**config.mk**
```make
export PLATFORM = asap7
export DESIGN_NAME = fp32_div_result_buf
export DESIGN_NICKNAME = d
export VERILOG_FILES = /design/src/rtl/fp32_div_result_buf.sv
export SDC_FILE = /design/constraint.sdc
export NUM_CORES = 1
export LEC_CHECK = 0
export ABC_CLOCK_PERIOD_IN_PS = 310
export BUFFER_PORTS_ARGS = -buffer_cell BUFx2_ASAP7_75t_R
export CORE_UTILIZATION = 36
export CORNER = TC
export CTS_CLUSTER_DIAMETER = 5
export CTS_CLUSTER_SIZE = 8
export DETAILED_ROUTE_END_ITERATION = 10
export PLACE_DENSITY = 0.55
export SYNTH_ARGS = -nofsm -noshare
export SYNTH_HDL_FRONTEND = slang
export SYNTH_SLANG_ARGS = --single-unit
export TNS_END_PERCENT = 5
```
**constraint.sdc**
```tcl
# times in ps, capacitances in fF
create_clock -name clk -period 310 [get_ports clk]
set_input_delay 15.5 -clock clk [delete_from_list [all_inputs] [get_ports clk]]
set_output_delay 15.5 -clock clk [all_outputs]
set_load 2 [all_outputs]
```
**src/rtl/fp32_div_result_buf.sv**
```systemverilog
// fp32_div_result_buf
// Registered result buffer downstream of the combinational fp32 divider.
// Divider results (word, five exception flags, caller tag) are queued in a
// DEPTH-entry FIFO and presented through a valid/ready handshake. Each
// committed (dequeued) entry ORs its flags into a sticky fflags register.
// A saturating count of committed inexact results is also kept.
//
// Ports:
//   clk, rst_n                 clock, async active-low reset
//   in_valid/in_ready          producer handshake (in_ready from count only)
//   in_y, in_flags, in_tag     result word, {NV,DZ,OF,UF,NX} flags, tag
//   out_valid/out_ready        consumer handshake on the head entry
//   out_y, out_flags, out_tag  head entry fields, zero when empty
//   count                      current occupancy
//   fflags                     sticky flags; fflags_clr / fflags_wr / fflags_wdata
//   nx_cnt, nx_cnt_clr         saturating inexact-commit counter and its clear
module fp32_div_result_buf #(
  parameter int DEPTH = 4,
  parameter int TAG_W = 4
) (
  input  logic                       clk,
  input  logic                       rst_n,
  input  logic                       in_valid,
  output logic                       in_ready,
  input  logic [31:0]                in_y,
  input  logic [4:0]                 in_flags,
  input  logic [TAG_W-1:0]           in_tag,
  output logic                       out_valid,
  input  logic                       out_ready,
  output logic [31:0]                out_y,
  output logic [4:0]                 out_flags,
  output logic [TAG_W-1:0]           out_tag,
  output logic [$clog2(DEPTH):0]     count,
  output logic [4:0]                 fflags,
  input  logic                       fflags_clr,
  input  logic                       fflags_wr,
  input  logic [4:0]                 fflags_wdata,
  output logic [15:0]                nx_cnt,
  input  logic                       nx_cnt_clr
);

  localparam int AW = $clog2(DEPTH);
  localparam int CW = AW + 1;
  localparam logic [CW-1:0] DEPTH_C = CW'(DEPTH);

  logic [31:0]      mem_y     [DEPTH];
  logic [4:0]       mem_flags [DEPTH];
  logic [TAG_W-1:0] mem_tag   [DEPTH];

  logic [AW-1:0] wr_ptr;
  logic [AW-1:0] rd_ptr;
  logic          enq;
  logic          deq;
  logic [4:0]    fflags_base;
  logic [4:0]    fflags_next;
  logic [15:0]   nx_base;
  logic [15:0]   nx_next;

  // in_ready is a function of the registered count only, so a full buffer
  // refuses input even when the consumer is draining in the same cycle.
  assign in_ready  = (count < DEPTH_C);
  assign out_valid = (count != '0);
  assign enq       = in_valid & in_ready;
  assign deq       = out_valid & out_ready;

  assign out_y     = out_valid ? mem_y[rd_ptr]     : '0;
  assign out_flags = out_valid ? mem_flags[rd_ptr] : '0;
  assign out_tag   = out_valid ? mem_tag[rd_ptr]   : '0;

  // Storage carries no reset; validity is tracked by count alone.
  always_ff @(posedge clk) begin
    if (enq) begin
      mem_y[wr_ptr]     <= in_y;
      mem_flags[wr_ptr] <= in_flags;
      mem_tag[wr_ptr]   <= in_tag;
    end
  end

  // Pointers are exactly AW bits wide so they wrap modulo DEPTH on overflow.
  always_ff @(posedge clk or negedge rst_n) begin
    if (!rst_n) begin
      wr_ptr <= '0;
      rd_ptr <= '0;
      count  <= '0;
    end else begin
      if (enq) wr_ptr <= wr_ptr + AW'(1);
      if (deq) rd_ptr <= rd_ptr + AW'(1);
      count <= count + CW'(enq) - CW'(deq);
    end
  end

  // Write beats clear; a commit in the same cycle is ORed on top of either,
  // so no committed flag is ever lost.
  always_comb begin
    fflags_base = fflags;
    if (fflags_wr)       fflags_base = fflags_wdata;
    else if (fflags_clr) fflags_base = 5'b0;
    fflags_next = fflags_base | (deq ? out_flags : 5'b0);
  end

  always_comb begin
    nx_base = nx_cnt_clr ? 16'h0 : nx_cnt;
    nx_next = nx_base;
    if (deq && out_flags[0] && (nx_base != 16'hFFFF)) nx_next = nx_base + 16'h1;
  end

  always_ff @(posedge clk or negedge rst_n) begin
    if (!rst_n) begin
      fflags <= '0;
      nx_cnt <= '0;
    end else begin
      fflags <= fflags_next;
      nx_cnt <= nx_next;
    end
  end

endmodule

```
==> impl_metrics.env, run 1 <==
export IMPL_antenna_left=0
export IMPL_drive_gt1_frac=0.477
export IMPL_vias_per_cell=6.40
export IMPL_vdd_drop_max_v=0.00648
export IMPL_cts_max_level=4
export IMPL_max_cap_violations=0
export IMPL_synthToLayoutAreaGrowth_pct=29.7
export IMPL_p_sw_mw=1.50
export IMPL_cts_tree="built"
export IMPL_cpMostUsedCell="BUFx3"
export IMPL_slew_violations=0
export IMPL_wl_per_cell_microns=1.95
export IMPL_crit_arrival_ps=320
export IMPL_p_leak_nw=142
export IMPL_dpl_hpwl_mm=1.66
export IMPL_run_status="complete, but fails checks"
export IMPL_gp_congestion=0.526
export IMPL_fin_ws_ps=-25.2
export IMPL_grt_start_max_net_pins=53
export IMPL_slowest_delay_ps=61
export IMPL_io_buffers=119
export IMPL_synth_area_leaders="DFFHQNx1 (37%), AO21x1 (11%), DFFASRHQNx1 (8.3%), OA211x2 (7.4%), NOR2x1 (6.5%)"
export IMPL_core_area_sq_um=351
export IMPL_pre_cts_slack_ps=16.4
export IMPL_power_share_sequential=0.334
export IMPL_cp_start_kind="register"
export IMPL_syn_inst=998
export IMPL_clk_pin_slew_ps=19
export IMPL_crit_type="register to output pin"
export IMPL_ios=120
export IMPL_timing_final_crit_share=1.08
export IMPL_die_area_sq_um=437
export IMPL_synth_top_area_share=0.372
export IMPL_start_util=0.366
export IMPL_p_per_area_nw_per_um2=27100
export IMPL_slowest_stage="DFFASRHQNx1"
export IMPL_max_freq_mhz=2980
export IMPL_intPower_mw=3.03
export IMPL_ys_warn_count=1
export IMPL_hold_viol_final=0
export IMPL_firstDrtPassIters=4
export IMPL_worst_slew_pin_slew_ps=130
export IMPL_rsz0062_at_grt="yes"
export IMPL_yosys_area_top_type="DFFHQNx1"
export IMPL_p_comb_frac=0.520
export IMPL_p_sw_frac=0.330
export IMPL_crit_chain="BUFx6f, BUFx12f, AND2x4, AO211x2, BUFx3, AO32x1, INVx1, BUFx3"
export IMPL_syn_area_sq_um=129
export IMPL_final_setup_skew_ps=6.33
export IMPL_vias=9601
export IMPL_required_ps=295
export IMPL_clockBufferDepth=2
export IMPL_nets=1403
export IMPL_setup_viol=43
export IMPL_clkPwrFrac=0.146
export IMPL_numCtsBuffers=17
export IMPL_avgSynthCellArea_sq_um=0.129
export IMPL_cts_sinks=192
export IMPL_ys_ff_latch=192
export IMPL_grt_total_usage=0.0815
export IMPL_insertedDiodeCount=0
export IMPL_cts_root_buf="BUFx4"
export IMPL_seq_area_frac_synth=0.454
export IMPL_worst_r2r_cell_count=9
export IMPL_synth_distinct_cells=35
export IMPL_row_count=69
export IMPL_maxSlewHeadroom=0.595
export IMPL_drt_iter0_drc=218
export IMPL_worstHoldPathCells=5
export IMPL_grt_ovfl_total=0
export IMPL_worst_path_max_fanout=5
export IMPL_violations="negative setup slack"
export IMPL_cp_end_kind="output pin"
export IMPL_insertion_delay_ps=88
export IMPL_die_h_microns=20.9
export IMPL_drc=0
export IMPL_grt_pass1_vias=8950
export IMPL_hp_class="input pin to register"
export IMPL_die_x_microns=20.9
export IMPL_tns_ps=-862
export IMPL_period_needed_ps=335
export IMPL_routed_wl_mm=2.92
export IMPL_grt_first_pass_wirelength_mm=4.52
[worst max-delay path, delay by kind of cell, from the launching register on]
family	cells	cell delay (ps)
buffers and inverters	5	94
AND/OR/NAND/NOR	1	20
flip-flops	1	61
AO/OA/AOI/OAI	2	55
[final cells by class]
class                      count  area (sq um)
clock buffer                  23          5.12
timing repair buffer         375          31.2
tie                           28          1.22
inverter                     114          5.03
sequential                   192          58.4
clock inverter                 9          1.57
multi-input combinational    621          60.2
fill                        1860           184
tap                          138          4.02
[cell usage in the layout (no fill, tap or decap), types with 28 or more instances in the layout]
cell type / synthesis / routed
BUFx2: 67 / 310
TIEHIx1: 1 / 28
NOR2x1: 95 / 95
DFFHQNx1: 164 / 164
AND2x2: 83 / 81
OA21x2: 50 / 50
INVx1: 114 / 113
NAND2x1: 91 / 91
AO21x1: 158 / 158
BUFx3: 2 / 36
OA211x2: 82 / 82
DFFASRHQNx1: 28 / 28
[synthesized netlist by cell type, drive strengths merged]
cell and number:
DFFHQN 164, AO21 158, INV 114, NOR2 95
NAND2 91, AND2 83, OA211 82, BUF 70
OA21 50, DFFASRHQN 28, XNOR2 11, OR3 9
OR2 6, OR5 6, OR4 4, AND3 3
AO221 3, AO222 3, OAI21 3, AO211 2
AOI21 2, OAI22 2, AND4 1, AO32 1
FA 1, MAJ 1, NAND3 1, NOR3 1
OA22 1, TIEHI 1, XOR2 1
[per-layer routing]
| metal | up-vias | GRT usage | wire length, microns |
|---|---|---|---|
| M1 | 3944 | - | - |
| M2 | 5204 | 0.191 | 1260 |
| M3 | 372 | 0.165 | 1390 |
| M4 | 81 | 0.0210 | 202 |
| M5 | 0 | 0.0198 | 66 |
| M6 | 0 | 0 | 0 |
| M7 | - | 0 | 0 |
[metrics by stage]
stage	hold WS (ps)	std cells	util	total power [mW]	area (sq um)
after floorplan	-5.66	1025	-	3.20	130
after detailed placement	42.1	1252	0.404	3.60	142
final	4.41	1500	0.475	4.53	167
after global placement	42.2	1252	0.404	3.59	142
after global routing	0.256	1500	0.475	4.70	167
after CTS	0.102	1495	0.474	4.55	166
[cell families (layout without fill, tap and decap cells)]
| family | count (synthesis) | after routing | synth area share |
|---|---|---|---|
| AO/OA/AOI/OAI | 307 | 307 | 0.241 |
| AND/OR/NAND/NOR | 300 | 300 | 0.207 |
| flip-flops | 192 | 192 | 0.454 |
| buffers and inverters | 184 | 521 | 0.0792 |
| XOR/XNOR | 12 | 12 | 0.0151 |
| adder cells (fa/ha/maj) | 2 | 2 | 0.00261 |
| other | 1 | 28 | 0.000340 |
[path summary, 6_finish.rpt]
check | from | endpoint | slack (ps)
worst max-delay path | rd_ptr[0]$_DFFE_PN0P_ | out_flags[0] | -25
worst min-delay path | in_y[10] | mem_y[1][10]$_DFFE_PP_ | 4
worst max register to register | rd_ptr[0]$_DFFE_PN0P_ | nx_cnt[5]$_DFF_PN0_ | -10
worst min register to register | nx_cnt[15]$_DFF_PN0_ | nx_cnt[15]$_DFF_PN0_ | 62
max in group asynchronous | rst_n | fflags[3]$_DFF_PN0_ | 261
min in group asynchronous | rst_n | nx_cnt[15]$_DFF_PN0_ | 14
[power by group through the flow]
stage	Combinational (mW)	Clock (mW)	Sequential [mW]
after floorplan	1.67	0	1.53
after global placement	2.05	0	1.54
after detailed placement	2.05	0	1.54
after CTS	2.37	0.671	1.51
after global routing	2.48	0.691	1.53
final	2.36	0.661	1.51
[what timing repair did]
action / CTS / global route
gates cloned: 9 / 0
setup endpoints to repair: 42 / 57
hold buffers: 198 / 5
gates resized for setup: 45 / 4
setup buffers: 4 / 0
endpoints found under the hold margin: 214 / 9
pin swaps: 15 / 3
[sequential cells by signal, indices dropped and copies added, names as in the netlist]
signal     flops
count          3
mem_flags     20
mem_tag       16
nx_cnt        16
wr_ptr         2
rd_ptr         2
fflags         5
mem_y        128
Note: power is estimated with default switching activity, not from simulation.
==> inputs of run 2 (changes only) <==
--- a/config.mk
+++ b/config.mk
@@ -13,6 +13,7 @@
 export CTS_CLUSTER_SIZE = 8
 export DETAILED_ROUTE_END_ITERATION = 10
 export PLACE_DENSITY = 0.55
+export RECOVER_POWER = 25
 export SYNTH_ARGS = -nofsm -noshare
 export SYNTH_HDL_FRONTEND = slang
 export SYNTH_SLANG_ARGS = --single-unit
==> run 2 against run 1 <==
Effect of this change:
- cell count did not move
- setup slack got worse by 0.060 ps
- global-route usage did not move
- worst hold slack barely moved
- the run still ends with negative setup slack unresolved
- first-iteration DRC count rose by 4.1%
- register-to-register slack barely moved
- cell area barely moved
- sequential share of layout area barely moved
==> impl_metrics.env, run 2 (same netlist as run 1, synthesis figures left out) <==
export IMPL_dpl_hpwl_mm=1.66
export IMPL_timing_final_crit_share=1.08
export IMPL_largest_register_ffs=128
export IMPL_worst_slew_pin_slew_ps=130
export IMPL_wl_m3_mm=1.38
export IMPL_antenna_left=0
export IMPL_p_per_area_nw_per_um2=27200
export IMPL_insertedDiodeCount=0
export IMPL_grt_pass1_vias=8950
export IMPL_drt_iter0_drc=227
export IMPL_p_sw_frac=0.331
export IMPL_drt_m2_wl_mm=1.26
export IMPL_synthToLayoutAreaGrowth_pct=29.6
export IMPL_worst_r2r_cell_count=9
export IMPL_max_cap_violations=0
export IMPL_maxSlewHeadroom=0.595
export IMPL_cts_sinks=192
export IMPL_nets=1403
export IMPL_gp_congestion=0.526
export IMPL_largest_register="mem_y"
export IMPL_vias_per_cell=6.42
export IMPL_wl_per_cell_microns=1.94
export IMPL_wl_m4_microns=205
export IMPL_p_sw_mw=1.50
export IMPL_firstDrtPassIters=4
export IMPL_worstHoldStart="in_y[10]"
export IMPL_pre_cts_slack_ps=16.4
export IMPL_clk_pin_slew_ps=19
export IMPL_cts_root_buf="BUFx4"
export IMPL_slowest_delay_ps=61
export IMPL_fin_ws_ps=-25.2
export IMPL_clkPwrFrac=0.146
export IMPL_hold_end="mem_y[1][10]$_DFFE_PP_"
export IMPL_insertion_delay_ps=87
export IMPL_p_comb_frac=0.520
export IMPL_ios=120
export IMPL_rsz0062_at_grt="yes"
export IMPL_grt_ovfl_total=0
export IMPL_row_count=69
export IMPL_cts_tree="built"
export IMPL_run_status="complete, but fails checks"
export IMPL_clockBufferDepth=2
export IMPL_slew_violations=0
export IMPL_grt_start_max_net_pins=53
export IMPL_io_buffers=119
export IMPL_vias=9623
export IMPL_setup_viol=43
export IMPL_die_area_sq_um=437
export IMPL_instances_no_fill=1500
export IMPL_grt_first_pass_wirelength_mm=4.52
export IMPL_final_common_cell="BUFx2"
export IMPL_worstHoldPathCells=5
export IMPL_period_needed_ps=335
export IMPL_cp_end_kind="output pin"
export IMPL_worst_path_max_fanout=5
export IMPL_dp_cells=1252
export IMPL_cts_max_level=4
export IMPL_core_area_sq_um=351
export IMPL_required_ps=295
export IMPL_slowest_stage="DFFASRHQNx1"
export IMPL_crit_arrival_ps=320
export IMPL_max_freq_mhz=2980
export IMPL_cp_start_kind="register"
export IMPL_drc=0
export IMPL_vdd_drop_max_v=0.00648
export IMPL_layout_common_cells="BUFx2 (319), DFFHQNx1 (164), AO21x1 (158)"
export IMPL_drive_gt1_frac=0.477
export IMPL_crit_type="register to output pin"
export IMPL_power_share_sequential=0.334
export IMPL_cpMostUsedCell="BUFx3"
export IMPL_r2r_setup_slack_ps=-10
export IMPL_routed_wl_mm=2.92
export IMPL_hp_class="input pin to register"
export IMPL_die_h_microns=20.9
export IMPL_regToRegStartpoint="rd_ptr[0]$_DFFE_PN0P_"
export IMPL_start_util=0.366
export IMPL_r2r_end="nx_cnt[5]$_DFF_PN0_"
export IMPL_violations="negative setup slack"
export IMPL_p_leak_nw=142
export IMPL_final_setup_skew_ps=6.09
export IMPL_die_x_microns=20.9
export IMPL_crit_chain="BUFx6f, BUFx12f, AND2x4, AO211x2, BUFx3, AO32x1, INVx1, BUFx3"
export IMPL_numCtsBuffers=17
export IMPL_grt_total_usage=0.0815
export IMPL_hold_viol_final=0
export IMPL_reg_top3="mem_y: 128 flops, mem_flags: 20 flops"
export IMPL_intPower_mw=3.03
==> run 2: how the worst max path moves through the flow <==
stage                          startpoint                   end  slack (ps)  cells after the start
finish              rd_ptr[0]$_DFFE_PN0P_          out_flags[0]         -25                      8
global route        rd_ptr[0]$_DFFE_PN0P_          out_flags[0]         -38                      8
CTS                 rd_ptr[0]$_DFFE_PN0P_          out_flags[0]         -27                      8
detailed placement    nx_cnt[1]$_DFF_PN0_  nx_cnt[14]$_DFF_PN0_          16                      5
global placement      nx_cnt[1]$_DFF_PN0_  nx_cnt[14]$_DFF_PN0_          15                      5
floorplan             nx_cnt[0]$_DFF_PN0_  nx_cnt[14]$_DFF_PN0_         -12                      6
==> run 2: metal layers <==
metal,vias to the layer above,track usage,share of wire
M7,-,0,0
M6,0,0,0
M5,0,0.0198,0.023
M4,80,0.0210,0.070
M3,382,0.165,0.47
M2,5217,0.191,0.43
M1,3944,-,-
==> run 2: layout make-up <==
| cell class | instances | area (sq um) |
|---|---|---|
| Tie cell | 28 | 1.22 |
| Inverter | 114 | 5.03 |
| Multi-Input combinational cell | 621 | 60.2 |
| Sequential cell | 192 | 58.4 |
| Fill cell | 1864 | 184 |
| Clock inverter | 9 | 1.57 |
| Tap cell | 138 | 4.02 |
| Clock buffer | 23 | 5.12 |
| Timing Repair Buffer | 375 | 31.1 |
==> run 2: repair_timing <==
action	4_1_cts	5_1_grt
setup buffers	4	0
gates resized for setup	45	4
hold buffers	198	5
pin swaps	15	3
setup endpoints to repair	42	57
gates cloned	9	0
hold endpoints to repair	214	9
==> run 2: stage by stage <==
step,instance area [sq um],total power [mW],hold WS [ps],utilization,setup TNS (ps)
2_1_floorplan,130,3.20,-5.66,-,-48.4
5_1_grt,167,4.70,0.256,0.475,-1478
3_5_place_dp,142,3.60,42.1,0.404,0
4_1_cts,166,4.55,0.102,0.474,-937
3_3_place_gp,142,3.59,42.2,0.404,0
6_report,167,4.53,4.43,0.475,-862
==> run 2: critical path: cells and delay by family, from the launching register on <==
| kind | cells | cell delay, ps |
|---|---|---|
| compound gates | 2 | 55 |
| buf+inv | 5 | 95 |
| flops | 1 | 61 |
| simple gates | 1 | 20 |
==> run 2: power groups by stage <==
stage               Combinational [mW]  Sequential [mW]  Clock [mW]
floorplan                         1.67             1.53           0
global placement                  2.05             1.54           0
global route                      2.48             1.53       0.691
CTS                               2.37             1.51       0.671
detailed placement                2.05             1.54           0
finish                            2.36             1.51       0.661
==> inputs of run 3 (changes only) <==
==> constraint.sdc (replaced) <==
# times in ps, capacitances in fF
create_clock -name clk -period 310 [get_ports clk]
set_input_delay 62 -clock clk [delete_from_list [all_inputs] [get_ports clk]]
set_output_delay 62 -clock clk [all_outputs]
set_load 2 [all_outputs]
==> run 3 against run 2 <==
Effect of this change:
- the run still ends with negative setup slack unresolved
- count of clock-buffer cells in the layout rose by 2
- clock power rose by 14%
- setup slack got worse by 45 ps
- maximum frequency fell by 12%
- critical path depth fell by 1
- cell count fell by 9.2%
- die area did not move
- critical path type unchanged
- largest power group unchanged
- highest routed layer unchanged
==> impl_metrics.env, run 3 (same netlist as run 1, synthesis figures left out) <==
export IMPL_vdd_drop_max_v=0.00621
export IMPL_synthToLayoutAreaGrowth_pct=24.3
export IMPL_cts_root_buf="BUFx4"
export IMPL_firstDrtPassIters=4
export IMPL_run_status="complete, but fails checks"
export IMPL_fillers=1798
export IMPL_rsz0062_at_grt="yes"
export IMPL_final_setup_skew_ps=6.65
export IMPL_drt_iter0_drc=205
export IMPL_gp_congestion=0.528
export IMPL_row_count=69
export IMPL_drive_gt1_frac=0.418
export IMPL_ios=120
export IMPL_cp_end_kind="output pin"
export IMPL_drt_m2_wl_mm=1.25
export IMPL_largest_register="mem_y"
export IMPL_required_ps=248
export IMPL_grt_first_pass_wirelength_mm=4.19
export IMPL_antenna_left=0
export IMPL_violations="negative setup slack"
export IMPL_nets=1266
export IMPL_slowest_delay_ps=61
export IMPL_period_needed_ps=380
export IMPL_fin_ws_ps=-70.2
export IMPL_pre_cts_slack_ps=-5.03
export IMPL_insertedDiodeCount=0
export IMPL_timing_final_crit_share=1.23
export IMPL_grt_ovfl_total=0
export IMPL_die_x_microns=20.9
export IMPL_layout_common_cells="DFFHQNx1 (164), AO21x1 (158), BUFx2 (145)"
export IMPL_core_area_sq_um=351
export IMPL_routed_wl_mm=2.74
export IMPL_crit_type="register to output pin"
export IMPL_worst_slew_pin_slew_ps=151
export IMPL_p_leak_nw=139
export IMPL_clockBufferDepth=2
export IMPL_slew_violations=0
export IMPL_hold_viol_final=0
export IMPL_wl_m4_microns=179
export IMPL_slowest_stage="DFFASRHQNx1"
export IMPL_start_util=0.366
export IMPL_cts_max_level=4
export IMPL_cts_tree="built"
export IMPL_cpMostUsedCell="BUFx6f"
export IMPL_clk_pin_slew_ps=20
export IMPL_die_area_sq_um=437
export IMPL_drc=0
export IMPL_final_common_cell="DFFHQNx1"
export IMPL_path_buf_inv=4
export IMPL_max_cap_violations=0
export IMPL_cp_top_family="buffers and inverters"
export IMPL_hp_class="input pin to asynchronous set/reset pin"
export IMPL_dpl_hpwl_mm=1.76
export IMPL_grt_start_max_net_pins=55
export IMPL_numCtsBuffers=17
export IMPL_max_freq_mhz=2630
export IMPL_insertion_delay_ps=88
export IMPL_io_buffers=119
export IMPL_crit_arrival_ps=318
export IMPL_grt_total_usage=0.0754
export IMPL_regToRegStartpoint="rd_ptr[0]$_DFFE_PN0P_"
export IMPL_vias_per_cell=6.60
export IMPL_largest_register_ffs=128
export IMPL_grt_pass1_vias=8148
export IMPL_crit_chain="BUFx6f, BUFx6f, BUFx3, NAND2x1, OA211x2, OA21x2, BUFx2"
export IMPL_vias=8990
export IMPL_p_per_area_nw_per_um2=29100
export IMPL_wl_per_cell_microns=2.01
export IMPL_cts_sinks=192
export IMPL_setup_viol=46
export IMPL_wl_m3_mm=1.25
export IMPL_worst_path_max_fanout=7
export IMPL_maxSlewHeadroom=0.529
export IMPL_startpoint="rd_ptr[0]$_DFFE_PN0P_"
export IMPL_cp_start_kind="register"
export IMPL_die_h_microns=20.9
export IMPL_reg_top3="mem_y: 128 flops, mem_flags: 20 flops"
export IMPL_tns_ps=-2728
[run 3: cell count changes in the layout (fill, tap and decap cells not counted), moves of 4 or more]
cell / delta
BUFx2: -174
BUFx6f: +19
BUFx12f: +13
BUFx3: +11
BUFx16f: -4
INVx5: -4
[run 3: cell type report]
class                      instances  area [sq um]  area share
clock inverter                     6          1.33     0.00830
multi-input combinational        621          60.1       0.376
clock buffer                      25          6.40      0.0400
timing repair buffer             238          23.3       0.146
inverter                         114          5.02      0.0314
tap                              138          4.02      0.0252
tie                               28          1.22     0.00766
sequential                       192          58.4       0.366
[run 3: stage by stage]
stage	util	power, mW	std cells	instance area (sq um)	hold WS (ps)
final	0.455	4.65	1362	160	9.53
after global routing	0.455	4.82	1362	160	4.68
after CTS	0.451	4.62	1355	158	1.29
after detailed placement	0.408	3.64	1266	143	64.3
after global placement	0.408	3.63	1266	143	63.8
after floorplan	-	3.20	1025	130	40.8
[run 3: repair_timing]
| action | in CTS | in global routing |
|---|---|---|
| cloned | 9 | 4 |
| setup buffers | 5 | 0 |
| hold buffers | 44 | 3 |
| gates resized for setup | 69 | 20 |
| pin swaps | 13 | 10 |
| hold endpoints to repair | 188 | 3 |
| setup endpoints to repair | 42 | 47 |
[run 3: worst reg2reg max path, stage by stage, from the launching register on]
cell and delay, ps:
DFFASRHQNx1 63, BUFx6f 28, BUFx6f 24, AND2x2 23
AO211x2 26, AO221x1 36, BUFx3 26, OR5x1 50
XNOR2x2 31
[run 3: power breakdown]
part	internal (mW)	switching (mW)	leakage, nW
logic	1.38	1.00	85.7
registers	1.32	0.195	42.0
clock network	0.459	0.294	10.8
total	3.16	1.49	139
[run 3: worst paths after layout]
| check | endpoint | slack (ps) | cells past startpoint |
|---|---|---|---|
| max reg2reg | nx_cnt[3]$_DFF_PN0_ | -16 | 8 |
| min reg2reg | nx_cnt[15]$_DFF_PN0_ | 64 | 1 |
| max in group asynchronous | nx_cnt[0]$_DFF_PN0_ | 264 | 2 |
| min in group clk | fflags[0]$_DFF_PN0_ | 11 | 2 |
| max | out_y[31] | -70 | 7 |
| min | nx_cnt[10]$_DFF_PN0_ | 10 | 2 |
[run 3: metal layers]
layer	vias up	share of wire	track usage
M7	-	0	0
M6	0	0	0
M5	0	0.025	0.0186
M4	76	0.065	0.0216
M3	348	0.45	0.143
M2	4897	0.46	0.186
M1	3669	-	-
